==> src/rtl/gate_test_pkg.sv <==
// Shared definitions for the gate vector sequencer: FSM states, vector count
// and the reference truth tables for common 3-input gates.
package gate_test_pkg;

  typedef enum logic [1:0] {
    IDLE   = 2'd0,
    DRIVE  = 2'd1,
    SAMPLE = 2'd2,
    DONE   = 2'd3
  } state_t;

  localparam int unsigned NUM_VECTORS = 8;
  localparam int unsigned IDX_W       = 3;
  localparam int unsigned CNT_W       = 4;
  localparam int unsigned SETTLE_W    = 4;

  localparam logic [IDX_W-1:0] LAST_IDX = IDX_W'(NUM_VECTORS - 1);
  localparam logic [CNT_W-1:0] CNT_MAX  = CNT_W'(NUM_VECTORS);

  // Truth tables: bit i is the expected output for input vector {a,b,c} == i
  localparam logic [NUM_VECTORS-1:0] NAND3 = 8'h7F;
  localparam logic [NUM_VECTORS-1:0] AND3  = 8'h80;
  localparam logic [NUM_VECTORS-1:0] OR3   = 8'hFE;
  localparam logic [NUM_VECTORS-1:0] NOR3  = 8'h01;

  // Saturating increment so the failure count can never wrap
  function automatic logic [CNT_W-1:0] sat_inc(input logic [CNT_W-1:0] v);
    return (v == CNT_MAX) ? v : v + CNT_W'(1);
  endfunction

endpackage

==> src/rtl/settle_timer.sv <==
// Down-counter that reports when a loaded settle interval has elapsed.
// expired is high in the final cycle of the interval.
module settle_timer
  import gate_test_pkg::*;
(
  input  logic                clk,
  input  logic                rst_n,
  input  logic                load,
  input  logic [SETTLE_W-1:0] value,
  output logic                expired
);

  logic [SETTLE_W-1:0] count;

  always_ff @(posedge clk or negedge rst_n) begin
    if (!rst_n) begin
      count <= '0;
    end else if (load) begin
      count <= value;
    end else if (count != '0) begin
      count <= count - SETTLE_W'(1);
    end
  end

  assign expired = (count == '0);

endmodule

==> src/rtl/gate_vector_sequencer.sv <==
// Walks a 3-input gate through all eight input vectors, samples its output
// after a settle interval and scores the result against a truth table.
module gate_vector_sequencer
  import gate_test_pkg::*;
#(
  parameter int unsigned               SETTLE_CYCLES = 2,
  parameter logic [NUM_VECTORS-1:0]    EXPECT        = NAND3
) (
  input  logic                   clk,
  input  logic                   rst_n,
  input  logic                   start,
  input  logic                   abort,
  input  logic                   y,
  output logic                   a,
  output logic                   b,
  output logic                   c,
  output logic                   busy,
  output logic                   done,
  output logic                   pass,
  output logic [NUM_VECTORS-1:0] observed,
  output logic [CNT_W-1:0]       mismatch_cnt,
  output logic [IDX_W-1:0]       first_fail_idx,
  output logic                   fail_valid
);

  if (SETTLE_CYCLES < 1 || SETTLE_CYCLES > 15) begin : g_bad_settle
    $error("SETTLE_CYCLES must be in 1..15");
  end

  state_t           state;
  state_t           state_next;
  logic [IDX_W-1:0] idx;
  logic             timer_load;
  logic             expired;
  logic             accept;
  logic             cancel;
  logic             capture;
  logic             miss;

  assign accept  = (state == IDLE) && start;
  assign cancel  = (state != IDLE) && abort;
  // An abort in SAMPLE wins over the capture, so the vector is never recorded
  assign capture = (state == SAMPLE) && !abort;
  assign miss    = (y != EXPECT[idx]);

  settle_timer u_settle_timer (
    .clk     (clk),
    .rst_n   (rst_n),
    .load    (timer_load),
    .value   (SETTLE_W'(SETTLE_CYCLES - 1)),
    .expired (expired)
  );

  always_ff @(posedge clk or negedge rst_n) begin
    if (!rst_n) begin
      state <= IDLE;
    end else begin
      state <= state_next;
    end
  end

  always_comb begin
    state_next = state;
    timer_load = 1'b0;
    unique case (state)
      IDLE: begin
        if (start) begin
          state_next = DRIVE;
          timer_load = 1'b1;
        end
      end
      DRIVE: begin
        if (abort) begin
          state_next = IDLE;
        end else if (expired) begin
          state_next = SAMPLE;
        end
      end
      SAMPLE: begin
        if (abort) begin
          state_next = IDLE;
        end else if (idx == LAST_IDX) begin
          state_next = DONE;
        end else begin
          state_next = DRIVE;
          timer_load = 1'b1;
        end
      end
      DONE: begin
        state_next = IDLE;
      end
      default: begin
        state_next = IDLE;
      end
    endcase
  end

  // Vector index: only advances on a committed sample
  always_ff @(posedge clk or negedge rst_n) begin
    if (!rst_n) begin
      idx <= '0;
    end else if (accept || cancel) begin
      idx <= '0;
    end else if (capture && idx != LAST_IDX) begin
      idx <= idx + IDX_W'(1);
    end else if (state == DONE) begin
      idx <= '0;
    end
  end

  always_ff @(posedge clk or negedge rst_n) begin
    if (!rst_n) begin
      observed       <= '0;
      mismatch_cnt   <= '0;
      first_fail_idx <= '0;
      fail_valid     <= 1'b0;
    end else if (accept) begin
      observed       <= '0;
      mismatch_cnt   <= '0;
      first_fail_idx <= '0;
      fail_valid     <= 1'b0;
    end else if (capture) begin
      observed[idx] <= y;
      if (miss) begin
        mismatch_cnt <= sat_inc(mismatch_cnt);
        if (!fail_valid) begin
          first_fail_idx <= idx;
          fail_valid     <= 1'b1;
        end
      end
    end
  end

  // pass is decided on the edge entering DONE, folding in the last sample
  always_ff @(posedge clk or negedge rst_n) begin
    if (!rst_n) begin
      pass <= 1'b0;
    end else if (accept || cancel) begin
      pass <= 1'b0;
    end else if (capture && idx == LAST_IDX) begin
      pass <= (mismatch_cnt == '0) && !miss;
    end
  end

  assign busy      = (state == DRIVE) || (state == SAMPLE);
  assign done      = (state == DONE);
  assign {a, b, c} = busy ? idx : '0;

endmodule

==> config.mk <==
export PLATFORM = ihp-sg13g2
export DESIGN_NAME = gate_vector_sequencer
export DESIGN_NICKNAME = d
export VERILOG_FILES = /design/src/rtl/gate_test_pkg.sv /design/src/rtl/settle_timer.sv /design/src/rtl/gate_vector_sequencer.sv
export SDC_FILE = /design/constraint.sdc
export NUM_CORES = 1
export LEC_CHECK = 0
export BUFFER_PORTS_ARGS = -buffer_cell sg13g2_buf_2
export CAP_MARGIN = 20
export CORE_UTILIZATION = 50
export DETAILED_ROUTE_END_ITERATION = 8
export PLACE_DENSITY = 0.74
export SKIP_LAST_GASP = 1
export SLEW_MARGIN = 20
export SYNTH_ARGS = -nofsm -noshare
export SYNTH_HDL_FRONTEND = slang
export SYNTH_SLANG_ARGS = --single-unit
==> constraint.sdc <==
create_clock -name clk -period 1.3 [get_ports clk]
set_input_delay 0.065 -clock clk [delete_from_list [all_inputs] [get_ports clk]]
set_output_delay 0.065 -clock clk [all_outputs]
set_load 0.02 [all_outputs]
---- After elaboration in Yosys (flattened, before gate mapping) ----
Memories as Yosys holds them, arrays and structs flattened.
Cells that the tools add are included.
cells by class
  add/sub/neg operators ................... 3
  order comparisons ....................... 2
  equality and inequality tests ........... 11
  mux-type cells .......................... 35
  reductions and logical operators ........ 25
operator list
  kind                                                                count
  two-way mux 3 bit                                                   8
  two-way mux 4 bit                                                   6
  two-way mux 8 bit                                                   2
  two-way mux 1 bit                                                   10
  two-way mux 2 bit                                                   5
  nonzero test 2 bit                                                  5
  bitwise mux 8 bit                                                   1
  logical NOT 4 bit                                                   2
  case mux 2 bit (4 select lines)                                     1
  logical AND 1 bit                                                   7
  inequality test 3 bit (second input constant)                       2
  AND reduction 3 bit                                                 2
  adder 4 x 1 -> 4 bit (second input constant)                        1
  equality test 2 bit (second input constant)                         2
  equality test 4 bit (second input constant)                         1
  less-than comparator 3 x 4 -> 1 bit (second input constant)         1
  inequality test 2 bit (second input constant)                       2
  AND reduction 2 bit                                                 2
  nonzero test 4 bit                                                  1
  subtractor 4 x 1 -> 4 bit (second input constant)                   1
  adder 3 x 1 -> 3 bit (second input constant)                        1
  demux 1 bit (select 3 bit)                                          1
  equality test 3 bit (second input constant)                         1
  greater-or-equal comparator 3 x 1 -> 1 bit (second input constant)  1
  other kinds (8)                                                     10
storage, ports and cells
  register bits ........................... 26
  ROM bits ................................ 8
  output and inout bits ................... 22
  logic and storage cells ................. 85
  memories kept ........................... 1
memories
  name              depth  width  rd ports  clocked after memory_dff  write ports  RTL line                     source
  (name not given)  8      1      1         0                         0            gate_vector_sequencer.sv:44  assign miss = (y != EXPECT[idx]);

---- Depth between registers and ports, before layout ----
  word-level depth ........................ 7
  depth in mapped cells ................... 6

---- Hierarchy ----
Synthesis repeated with hierarchy kept, for this count alone.
unflattened totals
  cell total of the unflattened synthesis .. 149
  area, all modules ....................... 2549.2 µm²
modules (own cells, without submodules)
  module                 times used  cells each  area each (µm²)  sequential area each (µm²)
  gate_vector_sequencer  1           129         2184.5           1077.8
  settle_timer           1           20          364.7            196.0

---- Worst setup path after synthesis ----
OpenSTA, ideal clock, no wires.
  path kind ............................... reg-to-reg
  start point ............................. register idx[1]
  end point ............................... register mismatch_cnt[3]
  setup time .............................. 0.122 ns
  arrival time ............................ 0.887 ns
  required time ........................... 1.178 ns
  slack ................................... 0.291 ns
  stages on the path, launching flop included .. 7
  buffers on the path ..................... 2
  clock period less this slack ............ 1.009 ns
  cells stage by stage .................... dfrbpq_1 > buf_8 > nand3_1 > buf_4 > xnor2_1 > nor4_2 > mux2_1
between the ends
  word-level cells in the longest chain between the ends .. 5
ends and longest elaborated chain
  item                                     RTL line                      source
  start: declaration                       gate_vector_sequencer.sv:32   logic [IDX_W-1:0] idx;
  start signal: assignment                 gate_vector_sequencer.sv:105  idx <= idx + IDX_W'(1);
  memory read (8 x 1 bit)                  --
  two-way mux 1 bit (not written as such)  gate_vector_sequencer.sv:44
  inequality test 1 bit                    gate_vector_sequencer.sv:44
  nonzero test 2 bit (no line)             --
  AND reduction 3 bit (no line)            --
  end signal: assignment                   gate_vector_sequencer.sv:125  mismatch_cnt <= sat_inc(mismatch_cnt);
  end: declaration                         gate_vector_sequencer.sv:21   output logic [CNT_W-1:0] mismatch_cnt,
Every way passes these cells. The select of a mux whose other input is x is not followed.
A chain may end at the register's enable or synchronous reset.

---- Worst setup path in the final report ----
  start point ............................. register state[1]
  end point ............................... register u_settle_timer.count[3]
between the ends
  word-level cells in the longest chain between the ends .. 3
ends and longest elaborated chain
  item                                                             RTL line                     source
  start: declaration                                               gate_vector_sequencer.sv:30  state_t state;
  start signal: assignment                                         gate_vector_sequencer.sv:58  state <= state_next;
  equality test 2 bit / logical NOT 2 bit (equally long branches)  gate_vector_sequencer.sv:65  unique case (state)
  case mux 1 bit (2 select lines) (*)                              gate_vector_sequencer.sv:65
  two-way mux 4 bit / nonzero test 2 bit (equally long branches)   --
  end signal: assignment                                           settle_timer.sv:19           count <= value;
  end signal: assignment                                           settle_timer.sv:21           count <= count - SETTLE_W'(1);
  end: declaration                                                 settle_timer.sv:13           logic [SETTLE_W-1:0] count;
Every way passes the cells marked *; elsewhere a longest branch is shown, timed or not.

==> run_results.csv <==
group,metric,value,unit
floorplanning,core-area,4830,um^2
global_route,overflow,0,
cells_and_area,antennaDiodeCount,0,
synthesis,syn_inst,149,
min_path,min_path_type,"in2reg",
cells_and_area,fin_util,59.1,%
power_and_ir_drop,ir_worst_vdd,0.00659,V
power_and_ir_drop,switchingPower,0.000452,W
min_path,holdCritStartpoint,"abort",
clock_tree,cts_sinks,26,
worst_setup_path,arrival,1.28,ns
worst_setup_path,r2r-end,"u_settle_timer.count[3]$_DFFE_PN0P_",
min_path,min_path_cells,2,
routing,drt-pass1-iter-count,5,
status,status,"finished, final reports clean",
worst_setup_path,critPathMaxStageDelay,0.27,ns
min_path,hold-path-endpoint,"state[1]$_DFFE_PN0P_",
floorplanning,io_pins,27,
power_and_ir_drop,p_leak,136,nW
routing,routed-via-count,1191,
place,gp_congestion,0.472,
worst_setup_path,r2r_slack,0.10,ns
clock_tree,cts.reportedPaths.clkPinSlew,0.05,ns
timing,relSlewSlack,85.9,%
worst_setup_path,worstSetupStartpointType,"flip-flop",
job,drv_cap,0,
place,placement.io_buffers,26,
global_route,antenna_found_initial,0,
power_and_ir_drop,power.density,670,nW/um^2
synthesis,ys_seq_area_share,49.9,%
worst_setup_path,cp_max_fo,8,
timing,rsz0062_at_grt,"no",
global_route,grt_pass1_wl,7400,um
floorplanning,dieHeight,106,um
routing,drc,0,
synthesis,syn_area_per_cell,17.1,um^2
timing,fanout_violations,0,
power_and_ir_drop,p_int,0.00146,W
power_and_ir_drop,power_frac_seq,64.1,%
timing,setup_viol,0,
synthesis,synth-main-ff-cell,"dfrbpq_1",
timing,fin_skew,0.00293,ns
synthesis,syn-cell-area,2550,um^2
synthesis,netlist.area_leader.share,49.9,%
floorplanning,rows,18,
place,hpwl,3640,um
timing,period_needed,1.20,ns
global_route,track_usage,5.92,%
cells_and_area,layout.nets,192,
floorplanning,dieArea,11300,um^2
routing,drt_iter0_markers,46,
synthesis,synth_area_leaders,"dfrbpq_1 (50%), a21oi_1 (6.4%), mux2_1 (6.4%)",
synthesis,synth_commonest_cells,"dfrbpq_1 (26), a21oi_1 (18), nand2b_1 (11), o21ai_1 (11), mux2_1 (9)",
synthesis,ys_ff_latch,26,
timing,final.setup.tns,0,ns
global_route,grt_start_max_net_pins,9,
synthesis,synth_area_leader_cell,"dfrbpq_1",
worst_setup_path,crit_type,"reg2reg",
worst_setup_path,r2r-start,"state[1]$_DFFE_PN0P_",
floorplanning,die_w,106,um
clock_tree,numCtsBuffers,5,
cells_and_area,drive_gt1_share,18.7,%
synthesis,syn_nets,154,
synthesis,yosysUniqueCellTypes,28,
timing,finalHoldViolCount,0,
global_route,grt_pass1_vias,1233,
floorplanning,initial_core_util,52.8,%
clock_tree,ctsHoldBuffers,0,
clock_tree,cts.htree.levels,2,
power_and_ir_drop,swShare,23.6,%
timing,fmax,836,MHz
cells_and_area,areaGrowthSynthToFinish,11.9,%
clock_tree,clock_latency,0.19,ns
routing,via_per_inst,6.37,
worst_setup_path,worstPathRequired,1.38,ns
synthesis,yosysMostFrequentCell,"dfrbpq_1",
clock_tree,clk_path_buf_depth,2,
clock_tree,cts_tree,"done",
routing,wl_per_cell,24.6,um
timing,fin_crit_sh,92.1,%
timing,finalWorstSetupSlack,0.103,ns
floorplanning,n_tap_cell,0,
routing,ant_nets,0,
place,pre_cts_slack,0.0594,ns
cells_and_area,seq_area,1270,um^2
power_and_ir_drop,combinationalPowerShare,19.4,%
timing,slew_violations,0,
synthesis,synth_warnings,1,
clock_tree,cts_root_buf,"buf_4",
worst_setup_path,crit_path_end_kind,"flip-flop",
worst_setup_path,worst_path_max_delay_cell,"dfrbpq_1",
cells_and_area,multi_input_area,1120,um^2
power_and_ir_drop,finalPower,0.00191,W
worst_setup_path,crit_chain,"nand2b_2 > nor2_1 > buf_1 > a21oi_1 > and3_1",
worst_setup_path,ff2ff_path_depth,5,
routing,finalWirelength,4600,um
timing,worstMarginPinSlew,0.354,ns
cells_and_area,fillers,259,
power_and_ir_drop,clkPwrFrac,16.5,%
stage by stage:
step                      hold slack (ns)  cells  cell area [um^2]
final                              0.0252    187              2860
after detailed placement            0.222    179              2760
after global placement              0.223    179              2760
after global routing               0.0217    187              2860
after CTS                          0.0191    186              2840
after floorplan                     0.118    149              2550
registers in the layout, summed over array words and instances, names as in the netlist:
signal and count:
fail_valid 1, first_fail_idx 3, idx 3, mismatch_cnt 4, observed 8, pass 1, state 2, u_settle_timer.count 4
worst max-delay path, delay by kind of cell (launching register included):
family / cells / cell delay (ns)
buf+inv: 1 / 0.22
flops: 1 / 0.27
compound gates: 1 / 0.13
simple gates: 3 / 0.46
layout make-up:
| type | count | area share, % |
|---|---|---|
| Clock inverter | 2 | 0.381 |
| Inverter | 6 | 1.14 |
| Multi-Input combinational cell | 108 | 39.2 |
| Clock buffer | 5 | 2.54 |
| Sequential cell | 26 | 44.6 |
| Timing Repair Buffer | 40 | 12.1 |
cell families after synthesis:
logic type / count (synthesis) / share of synthesized area [%]
AND/OR/NAND/NOR: 66 / 25.0
AO/OA/AOI/OAI: 30 / 10.8
flip-flops: 26 / 49.9
buffers and inverters: 15 / 6.18
multiplexers: 9 / 6.40
XOR/XNOR: 3 / 1.71
cell usage in the layout, fill, tap and decap left out, types with 2 or more instances in the layout:
| cell type | instances |
|---|---|
| nand2_1 | 7 |
| buf_1 | 12 |
| dfrbpq_1 | 26 |
| a21oi_1 | 18 |
| buf_2 | 27 |
| nor2b_1 | 4 |
| nand2b_1 | 11 |
| xnor2_1 | 2 |
| or2_1 | 4 |
| mux2_1 | 9 |
| and3_1 | 2 |
| o21ai_1 | 11 |
| nor4_1 | 7 |
| nor3_1 | 2 |
| nor2_1 | 8 |
| nand3_1 | 3 |
| nand3b_1 | 4 |
| buf_4 | 6 |
| nand4_1 | 3 |
| and2_1 | 7 |
| inv_1 | 8 |
power by group through the flow:
stage                     combinational [W]  clock, W  sequential (W)
final                              0.000371  0.000315         0.00123
after global routing               0.000414  0.000351         0.00123
after CTS                          0.000374  0.000318         0.00123
after detailed placement           0.000368         0         0.00124
after global placement             0.000359         0         0.00124
after floorplan                    0.000283         0         0.00122
how the worst max path moves through the flow:
| stage | from | endpoint | slack, ns |
|---|---|---|---|
| floorplan | idx[1]$_DFFE_PN0P_ | mismatch_cnt[3]$_DFFE_PN0P_ | 0.29 |
| global placement | idx[2]$_DFFE_PN0P_ | mismatch_cnt[3]$_DFFE_PN0P_ | 0.17 |
| detailed placement | idx[2]$_DFFE_PN0P_ | first_fail_idx[1]$_DFFE_PN0P_ | 0.06 |
| CTS | idx[2]$_DFFE_PN0P_ | first_fail_idx[1]$_DFFE_PN0P_ | 0.03 |
| global route | state[1]$_DFFE_PN0P_ | observed[6]$_DFFE_PN0P_ | 0.02 |
| finish | state[1]$_DFFE_PN0P_ | u_settle_timer.count[3]$_DFFE_PN0P_ | 0.10 |
layer usage:
layer,routed length [um],part of all wire [%],track usage (%),up-vias
Metal1,-,-,-,613
Metal2,2500,54,15.2,559
Metal3,2030,44,9.23,19
Metal4,74,1.6,0,0
Metal5,0,0,0,-
repair_timing:
action	in CTS	in global routing
gates resized for setup	0	0
setup buffers	0	1
endpoints found under the setup margin	0	4
(Power assumes the default switching activity.)
